## src/rtl/fpmul_pkg.sv

```systemverilog
`default_nettype none
// +-------------------------------------------------------------------------+
// | fpmul_pkg : shared widths and decoded-operand type for the FP unpacker  |
// | Revision  : 1.0                                                          |
// +-------------------------------------------------------------------------+
package fpmul_pkg;
  localparam int EXP_W  = 8;
  localparam int FRAC_W = 23;
  localparam int SIG_W  = 24;
  localparam logic [EXP_W-1:0] EXP_MAX = 8'hFF;
  localparam int EXP_BIAS = 127;

  typedef struct packed {
    logic             nan;
    logic             inf;
    logic             zero;
    logic [EXP_W-1:0] exp;
    logic [SIG_W-1:0] sig;
  } operand_t;
endpackage
`default_nettype wire

```

## src/rtl/fpmul_unpack_if.sv

```systemverilog
`default_nettype none
// +-------------------------------------------------------------------------+
// | fpmul_unpack_if : operand-in / unpacked-out handshake bundle            |
// | Revision        : 1.0                                                    |
// +-------------------------------------------------------------------------+
interface fpmul_unpack_if;
  import fpmul_pkg::*;

  logic             in_valid;
  logic             in_ready;
  logic [31:0]      FP_A;
  logic [31:0]      FP_B;
  logic             out_valid;
  logic             out_ready;
  logic             SIGN_out;
  logic [EXP_W-1:0] EXP_A;
  logic [EXP_W-1:0] EXP_B;
  logic [SIG_W-1:0] SIG_A;
  logic [SIG_W-1:0] SIG_B;
  logic             isINF;
  logic             isNaN;
  logic             isZ_tab;

  modport slave (
    input  in_valid, FP_A, FP_B, out_ready,
    output in_ready, out_valid, SIGN_out, EXP_A, EXP_B, SIG_A, SIG_B,
           isINF, isNaN, isZ_tab
  );

  modport master (
    output in_valid, FP_A, FP_B, out_ready,
    input  in_ready, out_valid, SIGN_out, EXP_A, EXP_B, SIG_A, SIG_B,
           isINF, isNaN, isZ_tab
  );
endinterface
`default_nettype wire

```

## src/rtl/fpmul_classify.sv

```systemverilog
`default_nettype none
// +-------------------------------------------------------------------------+
// | fpmul_classify : decode one IEEE-754 single (sign excluded) into class, |
// |                  exponent and significand. Macro: FPMUL_UNPACK_DENORM_EN |
// | Revision       : 1.0                                                     |
// +-------------------------------------------------------------------------+
module fpmul_classify
  import fpmul_pkg::*;
(
  input  logic [EXP_W+FRAC_W-1:0] op_i,
  output logic                    isNaN_o,
  output logic                    isINF_o,
  output logic                    isZero_o,
  output logic [EXP_W-1:0]        EXP_o,
  output logic [SIG_W-1:0]        SIG_o
);
  logic [EXP_W-1:0]  exp_f;
  logic [FRAC_W-1:0] frac_f;
  logic              frac_nz;

  assign exp_f   = op_i[EXP_W+FRAC_W-1:FRAC_W];
  assign frac_f  = op_i[FRAC_W-1:0];
  assign frac_nz = |frac_f;

  always_comb begin
    isNaN_o  = 1'b0;
    isINF_o  = 1'b0;
    isZero_o = 1'b0;
    EXP_o    = exp_f;
    SIG_o    = {1'b1, frac_f};
    if (exp_f == EXP_MAX) begin
      isNaN_o = frac_nz;
      isINF_o = ~frac_nz;
    end else if (exp_f == '0) begin
      if (!frac_nz) begin
        isZero_o = 1'b1;
        SIG_o    = '0;
      end else begin
`ifdef FPMUL_UNPACK_DENORM_EN
        // Denormals carry the effective exponent 1 with no hidden bit.
        EXP_o = EXP_W'(1);
        SIG_o = {1'b0, frac_f};
`else
        isZero_o = 1'b1;
        SIG_o    = '0;
`endif
      end
    end
  end
endmodule
`default_nettype wire

```

## src/rtl/fpmul_unpack.sv

```systemverilog
`default_nettype none
// +-------------------------------------------------------------------------+
// | fpmul_unpack : 2-stage operand unpacker in front of an FP multiplier.   |
// |                Optional denormal support: FPMUL_UNPACK_DENORM_EN        |
// | Revision     : 1.0                                                       |
// +-------------------------------------------------------------------------+
module fpmul_unpack
  import fpmul_pkg::*;
(
  input  logic                 clk,
  input  logic                 rst_n,
  fpmul_unpack_if.slave        bus
);
  logic        adv1, adv2;
  logic        v1_q, v1_d;
  logic [31:0] a1_q, a1_d, b1_q, b1_d;
  logic        v2_q, v2_d;
  logic        sign_q, sign_d;
  logic        nan_q, nan_d, inf_q, inf_d, zero_q, zero_d;
  logic [EXP_W-1:0] exp_a_q, exp_a_d, exp_b_q, exp_b_d;
  logic [SIG_W-1:0] sig_a_q, sig_a_d, sig_b_q, sig_b_d;
  operand_t    op_a, op_b;
  logic        prod_nan;

  fpmul_classify u_cls_a (
    .op_i(a1_q[30:0]), .isNaN_o(op_a.nan), .isINF_o(op_a.inf),
    .isZero_o(op_a.zero), .EXP_o(op_a.exp), .SIG_o(op_a.sig)
  );

  fpmul_classify u_cls_b (
    .op_i(b1_q[30:0]), .isNaN_o(op_b.nan), .isINF_o(op_b.inf),
    .isZero_o(op_b.zero), .EXP_o(op_b.exp), .SIG_o(op_b.sig)
  );

  assign prod_nan = op_a.nan | op_b.nan | (op_a.inf & op_b.zero) | (op_a.zero & op_b.inf);

  // Each stage may advance when empty or when the stage after it drains.
  assign adv2 = ~v2_q | bus.out_ready;
  assign adv1 = ~v1_q | adv2;

  always_comb begin
    v1_d = v1_q;  a1_d = a1_q;  b1_d = b1_q;
    v2_d = v2_q;  sign_d = sign_q;
    nan_d = nan_q;  inf_d = inf_q;  zero_d = zero_q;
    exp_a_d = exp_a_q;  exp_b_d = exp_b_q;
    sig_a_d = sig_a_q;  sig_b_d = sig_b_q;
    if (adv1) begin
      v1_d = bus.in_valid;
      if (bus.in_valid) begin
        a1_d = bus.FP_A;
        b1_d = bus.FP_B;
      end
    end
    if (adv2) begin
      v2_d = v1_q;
      if (v1_q) begin
        sign_d  = a1_q[31] ^ b1_q[31];
        nan_d   = prod_nan;
        inf_d   = (op_a.inf | op_b.inf) & ~prod_nan;
        zero_d  = (op_a.zero | op_b.zero) & ~prod_nan;
        exp_a_d = op_a.exp;
        exp_b_d = op_b.exp;
        sig_a_d = op_a.sig;
        sig_b_d = op_b.sig;
      end
    end
  end

  always_ff @(posedge clk or negedge rst_n) begin
    if (!rst_n) begin
      v1_q <= 1'b0;  a1_q <= '0;  b1_q <= '0;
      v2_q <= 1'b0;  sign_q <= 1'b0;
      nan_q <= 1'b0;  inf_q <= 1'b0;  zero_q <= 1'b0;
      exp_a_q <= '0;  exp_b_q <= '0;  sig_a_q <= '0;  sig_b_q <= '0;
    end else begin
      v1_q <= v1_d;  a1_q <= a1_d;  b1_q <= b1_d;
      v2_q <= v2_d;  sign_q <= sign_d;
      nan_q <= nan_d;  inf_q <= inf_d;  zero_q <= zero_d;
      exp_a_q <= exp_a_d;  exp_b_q <= exp_b_d;
      sig_a_q <= sig_a_d;  sig_b_q <= sig_b_d;
    end
  end

  assign bus.in_ready  = adv1;
  assign bus.out_valid = v2_q;
  assign bus.SIGN_out  = sign_q;
  assign bus.EXP_A     = exp_a_q;
  assign bus.EXP_B     = exp_b_q;
  assign bus.SIG_A     = sig_a_q;
  assign bus.SIG_B     = sig_b_q;
  assign bus.isNaN     = nan_q;
  assign bus.isINF     = inf_q;
  assign bus.isZ_tab   = zero_q;
endmodule
`default_nettype wire

```

## src/flat_wrapper.sv

```systemverilog
// flat-port wrapper written by rule: the top's interface ports become plain ports
module fpmul_unpack_flat import fpmul_pkg::*;
  (clk, rst_n, bus_in_valid, bus_FP_A, bus_FP_B, bus_out_ready, bus_in_ready, bus_out_valid, bus_SIGN_out, bus_EXP_A, bus_EXP_B, bus_SIG_A, bus_SIG_B, bus_isINF, bus_isNaN, bus_isZ_tab);
  fpmul_unpack_if bus_i ();
  input  logic clk;
  input  logic rst_n;
  input wire logic [$bits(bus_i.in_valid)-1:0] bus_in_valid;
  input wire logic [$bits(bus_i.FP_A)-1:0] bus_FP_A;
  input wire logic [$bits(bus_i.FP_B)-1:0] bus_FP_B;
  input wire logic [$bits(bus_i.out_ready)-1:0] bus_out_ready;
  output wire logic [$bits(bus_i.in_ready)-1:0] bus_in_ready;
  output wire logic [$bits(bus_i.out_valid)-1:0] bus_out_valid;
  output wire logic [$bits(bus_i.SIGN_out)-1:0] bus_SIGN_out;
  output wire logic [$bits(bus_i.EXP_A)-1:0] bus_EXP_A;
  output wire logic [$bits(bus_i.EXP_B)-1:0] bus_EXP_B;
  output wire logic [$bits(bus_i.SIG_A)-1:0] bus_SIG_A;
  output wire logic [$bits(bus_i.SIG_B)-1:0] bus_SIG_B;
  output wire logic [$bits(bus_i.isINF)-1:0] bus_isINF;
  output wire logic [$bits(bus_i.isNaN)-1:0] bus_isNaN;
  output wire logic [$bits(bus_i.isZ_tab)-1:0] bus_isZ_tab;
  assign bus_i.in_valid = bus_in_valid;
  assign bus_i.FP_A = bus_FP_A;
  assign bus_i.FP_B = bus_FP_B;
  assign bus_i.out_ready = bus_out_ready;
  assign bus_in_ready = bus_i.in_ready;
  assign bus_out_valid = bus_i.out_valid;
  assign bus_SIGN_out = bus_i.SIGN_out;
  assign bus_EXP_A = bus_i.EXP_A;
  assign bus_EXP_B = bus_i.EXP_B;
  assign bus_SIG_A = bus_i.SIG_A;
  assign bus_SIG_B = bus_i.SIG_B;
  assign bus_isINF = bus_i.isINF;
  assign bus_isNaN = bus_i.isNaN;
  assign bus_isZ_tab = bus_i.isZ_tab;
  fpmul_unpack u_core (.clk(clk), .rst_n(rst_n), .bus(bus_i));
endmodule
```

## config.mk

```make
export PLATFORM = asap7
export DESIGN_NAME = fpmul_unpack_flat
export DESIGN_NICKNAME = d
export VERILOG_FILES = /design/src/rtl/fpmul_pkg.sv /design/src/rtl/fpmul_unpack_if.sv /design/src/rtl/fpmul_classify.sv /design/src/rtl/fpmul_unpack.sv /design/src/flat_wrapper.sv
export SDC_FILE = /design/constraint.sdc
export NUM_CORES = 1
export LEC_CHECK = 0
export BUFFER_PORTS_ARGS = -buffer_cell BUFx2_ASAP7_75t_R
export CORE_MARGIN = 2
export CORE_UTILIZATION = 55
export CORNER = TC
export DETAILED_ROUTE_END_ITERATION = 16
export PLACE_DENSITY = 0.93
export SYNTH_ARGS = -nofsm -noshare
export SYNTH_HDL_FRONTEND = slang
export SYNTH_SLANG_ARGS = --single-unit
```

## constraint.sdc

```tcl
# times in ps, capacitances in fF
create_clock -name clk -period 300 [get_ports clk]
set_clock_uncertainty 20 [all_clocks]
set_input_delay 60 -clock clk [delete_from_list [all_inputs] [get_ports clk]]
set_output_delay 60 -clock clk [all_outputs]
set_load 5 [all_outputs]
```

==> impl_metrics.yaml, run 1 <==
placed_design:
  io_buffer_count: 137
  dp_hpwl_mm: 1.418
  globalplace.congestion: 0.5629
  dp_slack_ps: 27.75
clock_tree:
  cts_made_buffers: 17
  clk_pin_slew_ps: 15
  clockRootBuffer: "BUFx4"
  ctsLongestPathBuffers: 2
  cts_sinks: 134
  clkLatencyLatePin_ps: 83
  cts_tree: "done"
  htreeDepth: 4
timing:
  finalSetupTns_ps: 0
  drv_slew: 0
  fmax_mhz: 3427
  rsz0062_at_grt: "false"
  fin_ws_ps: 8.186
  finalSetupViolCount: 0
  slew_headroom_pct: 44.63
  period_share_pct: 97.27
  min_period_ps: 291.8
  worstMarginPinSlew_ps: 177.2
  hold_viol: 0
  hold_slack_ps: 8.142
global_routing:
  grt_max_degree: 48
  grt_pass1_vias: 6401
  grt_use_total_pct: 9.401
  grt_pass1_wl_mm: 3.356
  overflow: 0
synthesis:
  ys_seq_area_share_pct: 57.75
  synthArstFlopShare_pct: 100.0
  avgSynthCellArea_um2: 0.1617
  synth_area_um2: 87.96
  synth_cell_types: 28
  yosys_most_used_dff: "DFFASRHQNx1"
  synth_warnings: 1
  ys_ff_latch: 134
  synthCells: 544
worst_setup_path:
  crit_fanout: 2
  worstReg2RegEnd: "u_core.bus.isZ_tab"
  endpoint_kind: "output pin"
  r2r_start: "u_core.a1_q[9]"
  worstSetupPathType: "reg2out"
  path_cells: "OR3x1, BUFx3"
  worst_setup_path_start_kind: "flop"
  worst_ep_arrival_time_ps: 212
  rrSetupSlack_ps: 20
  reg2regPathDepth: 5
  cp.buffers_inverters: 1
  cp.required_ps: 220
  crit_family: "flip-flops"
  slowest_delay_ps: 63
  worst_path_max_delay_cell: "DFFASRHQNx1"
layout:
  area_growth_syn_to_layout_pct: 37.26
  fin_nets: 1031
  fillers: 646
  multi_input_area_um2: 29.92
  final_cell_mix: "BUFx2, DFFASRHQNx1, TIEHIx1"
  final_common_cell: "BUFx2"
  utilization_pct: 77.26
  drive_gt1_share_pct: 42.97
  seq_area_um2: 50.80
  diodes: 0
die:
  rows: 46
  fp.dieW_um: 16.65
  start_util_pct: 56.29
  die-area_um2: 277.1
  core_um2: 156.3
  io_pins: 138
  die_h_um: 16.65
pwr:
  p_per_area_nw_per_um2: 13610
  p_total_mw: 1.644
  p_leak_nw: 80.55
  ir_drop_mv: 4.734
routing:
  drtPass1Iterations: 4
  drt_wl_total_mm: 2.153
  via_count: 6722
  vias_per_cell: 6.300
  drt_iter0_drc: 250
  wire_per_inst_um: 2.018
  ant_nets: 0
  drc: 0
run_status:
  status: "finished, final reports clean"
run:
  maxCapViolations: 0
worst_hold_path:
  hp-class: "in2async"
-- state kept, by name, summed over array words and instances, names as in the netlist --
name,count
u_core.bus.SIG_B,24
u_core.bus.SIG_A,24
u_core.bus.isNaN,1
u_core.bus.isZ_tab,1
u_core.bus.SIGN_out,1
u_core.bus.isINF,1
u_core.bus.out_valid,1
u_core.bus.EXP_A,8
u_core.b1_q,32
u_core.v1_q,1
u_core.bus.EXP_B,8
u_core.a1_q,32
-- repair_timing --
item | in CTS | in global routing
gates resized for setup | 1 | 1
hold buffers | 137 | 0
setup endpoints to repair | 1 | 1
hold endpoints to repair | 106 | 0
pin swaps | 1 | 0
setup buffers | 2 | 0
-- cells by family (layout without fill, tap and decap cells) --
kind of cell / count (synthesis) / after routing / share of synthesized area [%]
AOI/OAI and AO/OA: 136 / 136 / 16.72
other: 1 / 134 / 0.04973
DFF: 134 / 134 / 57.75
buffers and inverters: 105 / 403 / 8.188
and+or+nand+nor: 167 / 167 / 17.11
xor gates and xnor gates: 1 / 1 / 0.1823
-- worst min-delay path, delay by kind of cell --
family | cells | cell delay [ps]
buffers and inverters | 4 | 77
-- how the worst max path moves through the flow --
stage	start	to	slack (ps)	cells after the start
floorplan	u_core.v1_q	u_core.b1_q[27]	34	7
global placement	bus_out_ready	u_core.b1_q[8]	31	6
detailed placement	bus_out_ready	u_core.b1_q[25]	28	6
CTS	u_core.v1_q	bus_in_ready	9	2
global route	u_core.bus.out_valid	bus_in_ready	1	2
finish	u_core.bus.out_valid	bus_in_ready	8	2
-- synth_stat cells, types with 6 or more instances --
cell type | n | area [µm²]
BUFx2 | 16 | 1.166
NOR2x1 | 68 | 5.949
AO21x2 | 56 | 5.715
BUFx12f | 6 | 1.575
AO21x1 | 8 | 0.6998
INVx1 | 72 | 3.149
BUFx4f | 6 | 0.6998
OA21x2 | 20 | 2.041
AND4x1 | 14 | 1.429
DFFASRHQNx1 | 134 | 50.80
NAND2x1 | 21 | 1.837
OR3x1 | 48 | 4.199
OAI21x1 | 47 | 5.482
-- cell type report --
type	instances	share of cell area (%)
sequential	134	42.07
multi-input combinational	304	24.78
timing repair buffer	300	19.06
tie	134	4.854
clock buffer	26	4.082
inverter	72	2.608
tap	92	2.222
clock inverter	5	0.3260
-- report_power, final --
| part | leakage [nW] | internal, mW | switching (mW) |
|---|---|---|---|
| logic | 49.8 | 0.199 | 0.271 |
| registers | 23.1 | 0.554 | 0.0755 |
| clock network | 7.65 | 0.339 | 0.204 |
| total | 80.6 | 1.09 | 0.551 |
-- metrics by stage --
step	std cells	cell area (µm²)
2_1_floorplan	677	93.78
3_3_place_gp	897	105.2
3_5_place_dp	897	105.2
4_1_cts	1067	120.7
5_1_grt	1067	120.7
6_report	1067	120.7
-- routing by layer --
metal | global-route usage [%] | vias to the layer above | routed length [µm]
M1 | - | 2478 | -
M2 | 18.51 | 3605 | 657
M3 | 20.30 | 535 | 1127
M4 | 3.649 | 104 | 265
M5 | 3.288 | 0 | 102
M6 | 0 | 0 | 0
M7 | 0 | - | 0
Note: power is estimated with default switching activity, not from simulation.
==> inputs of run 2 (changes only) <==
SETUP_SLACK_MARGIN = 40.0   (was not set)
==> run 2 against run 1 <==
Compared with the run above:
- clock power grew 3.7%
- combinational power rose by 57%
- total power rose by 17%
- sequential cell count did not move
- cell count is 14% higher
- critical endpoint is now u_core.bus.SIG_B[11]
- non-clock buffer count increased by 146
- sequential share of layout area decreased by 6.8 points
- highest routed layer unchanged
- die area unchanged
==> impl_metrics.yaml, run 2 (same netlist as run 1, synthesis figures left out) <==
routing:
  drt_iter0_drc: 158
  vias_per_cell: 7.047
  via_count: 8569
  drt_wl_total_mm: 3.286
  wire_per_inst_um: 2.702
  drc: 0
  drtPass1Iterations: 4
  ant_nets: 0
worst_setup_path:
  worst_setup_path_start_kind: "flop"
  endpoint_kind: "flop"
  crit_fanout: 8
  cp.required_ps: 344
  slowest_delay_ps: 62
  worst_path_max_delay_cell: "DFFASRHQNx1"
  crit_top_cell: "BUFx6f"
  worstSetupPathType: "reg2reg"
  path_cells: "BUFx3, BUFx6f, NOR2x2, OR2x6, BUFx6f, BUFx6f, OR3x1, OAI21x1"
  worst_ep_arrival_time_ps: 339
layout:
  area_growth_syn_to_layout_pct: 63.52
  fin_cells: 1216
  drive_gt1_share_pct: 56.05
  final_common_cell: "BUFx2"
  fillers: 391
  reg_top3: "u_core.a1_q (32), u_core.b1_q (32)"
  fin_nets: 1179
  final_cell_mix: "BUFx2, BUFx3, DFFASRHQNx1, TIEHIx1, INVx1"
  diodes: 0
timing:
  slew_headroom_pct: 56.74
  period_share_pct: 98.26
  drv_slew: 0
  fmax_mhz: 3392
  fin_ws_ps: 5.210
  hold_viol: 0
  rsz0062_at_grt: "true"
  worstMarginPinSlew_ps: 138.4
  min_period_ps: 294.8
  hold_slack_ps: 2.640
  finalSetupViolCount: 0
pwr:
  p_per_area_nw_per_um2: 13410
  ir_drop_mv: 4.693
  p_leak_nw: 113.8
placed_design:
  dp_hpwl_mm: 1.387
  dp_slack_ps: 28.49
  globalplace.congestion: 0.5714
  io_buffer_count: 137
  dp.cells: 897
global_routing:
  grt_max_degree: 50
  grt_pass1_wl_mm: 3.722
  grt_use_total_pct: 10.51
  overflow: 0
  grt_pass1_vias: 6928
clock_tree:
  cts_made_buffers: 17
  clk_pin_slew_ps: 15
  ctsLongestPathBuffers: 2
  htreeDepth: 4
  clockRootBuffer: "BUFx4"
  clkLatencyLatePin_ps: 88
  cts_tree: "done"
  cts_sinks: 134
die:
  core_um2: 156.3
  die-area_um2: 277.1
  io_pins: 138
  die_h_um: 16.65
  rows: 46
  fp.dieW_um: 16.65
  start_util_pct: 56.29
worst_hold_path:
  hp-class: "in2reg"
run:
  maxCapViolations: 0
run_status:
  status: "finished, final reports clean"
[run 2: changes by cell type in the layout (fill, tap and decap cells not counted), moves of 4 or more]
cell     delta
NAND2x2    +18
BUFx12f    +18
BUFx2      -70
BUFx3     +176
NOR2x2     +42
NOR2x1     -42
BUFx6f     +14
NAND2x1    -18
BUFx16f     +4
[run 2: report_power, final]
| part | leakage, nW | switching, mW | internal [mW] |
|---|---|---|---|
| Clock | 7.65 | 0.237 | 0.327 |
| Sequential | 23.1 | 0.0739 | 0.553 |
| Combinational | 83.0 | 0.366 | 0.372 |
| Total | 114 | 0.677 | 1.25 |
[run 2: cell type report]
type	instances	area, µm²	share of cell area (%)
Sequential cell	134	50.80	35.32
Timing Repair Buffer	446	42.02	29.21
Multi-Input combinational cell	306	33.97	23.62
Tie cell	134	5.861	4.075
Clock buffer	24	4.607	3.203
Inverter	72	3.178	2.210
Tap cell	92	2.683	1.865
Clock inverter	8	0.7144	0.4967
[run 2: per-layer routing]
layer	global-route usage, %	wire length, µm	vias up	share of wire, %
M5	3.951	188	0	5.7
M1	-	-	2777	-
M3	22.68	1752	1105	53
M2	20.76	821	4523	25
M6	0	0	0	0
M7	0	0	-	0
M4	3.775	523	164	16
[run 2: per-stage QoR]
step                      power (mW)  utilization (%)  TNS (ps)  area [µm²]
after global routing           1.963            92.04    -2.450       143.8
after detailed placement       1.073            67.41         0       105.3
after CTS                      1.748            82.50         0       128.9
after floorplan               0.9530                -         0       94.01
final                          1.929            92.04         0       143.8
after global placement         1.066            67.41         0       105.3
[run 2: timing repair]
item / CTS / global route
hold buffers: 135 / 0
cloned: 1 / 22
endpoints found under the setup margin: 169 / 173
pin swaps: 8 / 75
setup buffers: 73 / 56
resized for setup: 86 / 129
endpoints found under the hold margin: 96 / 0
[run 2: worst max-delay path, delay by kind of cell, from the launching register on]
family / cells / cell delay, ps
buf+inv: 4 / 89
compound gates: 1 / 10
flops: 1 / 62
simple gates: 3 / 84
[run 2: final timing paths]
path / start / to / slack, ps / depth (start not counted)
max in group asynchronous: rst_n / u_core.bus.SIG_A[21] / 182 / 4
min in group asynchronous: rst_n / u_core.a1_q[13] / 10 / 4
min reg2reg: u_core.bus.SIG_B[5] / u_core.bus.SIG_B[5] / 51 / 2
max: u_core.bus.out_valid / u_core.bus.SIG_B[11] / 5 / 8
max reg2reg: u_core.bus.out_valid / u_core.bus.SIG_B[11] / 5 / 8
min: bus_out_ready / u_core.bus.out_valid / 3 / 4
==> inputs of run 3 (changes only) <==
REMOVE_ABC_BUFFERS = 1   (was not set)
==> run 3 against run 2 <==
Compared with the run above:
- total power is essentially flat
- critical path depth shrank 6
- non-clock buffer count up 17
- largest power group unchanged
- combinational power up 2%
- cell count up 1.2%
- register-to-register slack gained 15 ps
- worst setup slack worse by 0.73 ps
- sequential cell count unchanged
- worst hold slack better by 8.1 ps
- clock-buffer cell count rose by 4
==> impl_metrics.yaml, run 3 (same netlist as run 1, synthesis figures left out) <==
timing:
  fmax_mhz: 3384
  rsz0062_at_grt: "true"
  finalSetupTns_ps: 0
  drv_slew: 0
  slew_headroom_pct: 43.73
  hold_viol: 0
  period_share_pct: 98.51
  worstMarginPinSlew_ps: 180.1
  finalSetupViolCount: 0
  min_period_ps: 295.5
global_routing:
  grt_pass1_vias: 7190
  grt_pass1_wl_mm: 3.930
  grt_max_degree: 42
  grt_use_total_pct: 11.12
  overflow: 0
routing:
  wire_per_inst_um: 2.693
  drtPass1Iterations: 6
  vias_per_cell: 6.916
  ant_nets: 0
  via_count: 8514
  drc: 0
  drt_wl_total_mm: 3.315
  drt_iter0_drc: 199
layout:
  final_cell_mix: "BUFx3, BUFx2, DFFASRHQNx1, TIEHIx1, INVx1"
  fillers: 390
  fin_nets: 1197
  fin_cells: 1231
  final_common_cell: "BUFx3"
  diodes: 0
  multi_input_area_um2: 34.90
  seq_area_um2: 50.80
  reg_top3: "u_core.a1_q (32), u_core.b1_q (32)"
  drive_gt1_share_pct: 57.51
  area_growth_syn_to_layout_pct: 64.94
worst_setup_path:
  worst_setup_path_start_kind: "flop"
  endpoint_kind: "output pin"
  cp.required_ps: 220
  path_cells: "OR3x1, BUFx3"
  worst_ep_arrival_time_ps: 216
  worst_path_max_delay_cell: "DFFASRHQNx1"
  slowest_delay_ps: 66
  worstSetupPathType: "reg2out"
  crit_fanout: 3
placed_design:
  globalplace.congestion: 0.5711
  io_buffer_count: 137
  dp.cells: 894
  dp_hpwl_mm: 1.397
clock_tree:
  htreeDepth: 4
  clkLatencyLatePin_ps: 84
  ctsLongestPathBuffers: 2
  cts_made_buffers: 17
  cts_sinks: 134
  clockRootBuffer: "BUFx4"
  clk_pin_slew_ps: 14
  cts_tree: "done"
die:
  start_util_pct: 56.29
  die-area_um2: 277.1
  io_pins: 138
  core_um2: 156.3
  fp.dieW_um: 16.65
  die_h_um: 16.65
  rows: 46
run:
  maxCapViolations: 0
pwr:
  p_per_area_nw_per_um2: 13290
  ir_drop_mv: 4.384
  p_leak_nw: 114.2
run_status:
  status: "finished, final reports clean"
worst_hold_path:
  hp-class: "in2reg"
run 3: changes by cell type in the layout (fill, tap and decap cells not counted), moves of 4 or more:
cell / before / now
NOR2x2: 42 / 58
BUFx16f: 4 / 0
NAND2x2: 18 / 13
BUFx3: 193 / 210
NAND2x1: 3 / 8
NOR2x1: 26 / 10
run 3: final timing paths:
path / start / endpoint / slack (ps) / depth (start not counted)
min in group asynchronous: rst_n / u_core.bus.SIG_A[7] / 19 / 4
hold / removal: bus_in_valid / u_core.v1_q / 11 / 4
max in group asynchronous: rst_n / u_core.bus.EXP_A[1] / 155 / 4
setup / recovery: u_core.bus.out_valid / bus_in_ready / 4 / 2
hold reg to reg: u_core.bus.SIG_A[9] / u_core.bus.SIG_A[9] / 51 / 2
setup reg to reg: u_core.bus.out_valid / u_core.bus.EXP_A[1] / 21 / 7
run 3: layout make-up:
type	instances	share of cell area (%)
flip-flops and latches	134	35.01
tie cells	134	4.040
repair buffers	463	29.37
well taps	92	1.849
clock inverters	1	0.05025
inverters	72	2.171
multi-input cells	307	24.06
clock buffers	28	3.447
run 3: power breakdown:
| part | switching (mW) | internal, mW | total (mW) |
|---|---|---|---|
| clock network | 0.206 | 0.335 | 0.541 |
| registers | 0.0779 | 0.554 | 0.632 |
| logic | 0.371 | 0.384 | 0.755 |
| total | 0.655 | 1.27 | 1.93 |
run 3: metal layers:
| metal | GRT usage [%] | up-vias | wire length [µm] |
|---|---|---|---|
| M6 | 0 | 0 | 0 |
| M1 | - | 2811 | - |
| M3 | 24.70 | 1033 | 1829 |
| M5 | 3.562 | 2 | 163 |
| M7 | 0 | - | 0 |
| M2 | 21.80 | 4519 | 859 |
| M4 | 3.886 | 149 | 463 |
run 3: critical path, delay by kind of cell, from the launching register on:
family        cells  cell delay (ps)
buf+inv           1               27
flops             1               66
simple gates      1               38
run 3: timing repair:
action,in CTS,in global routing
setup buffers,78,72
gates cloned,14,9
hold buffers,134,1
endpoints found under the hold margin,107,3
pin swaps,5,25
resized for setup,148,90
endpoints found under the setup margin,144,199
run 3: per-stage QoR:
stage / util, % / power (mW) / hold WS [ps] / instance area (µm²) / setup slack (ps)
2_1_floorplan: - / 0.9359 / 18.84 / 89.73 / -236.2
3_3_place_gp: 67.13 / 1.060 / 36.10 / 104.9 / 27.98
3_5_place_dp: 67.13 / 1.068 / 36.29 / 104.9 / 22.44
4_1_cts: 85.31 / 1.765 / 1.659 / 133.3 / -5.200
5_1_grt: 92.84 / 1.965 / 6.359 / 145.1 / -4.803
6_report: 92.84 / 1.929 / 10.77 / 145.1 / 4.475
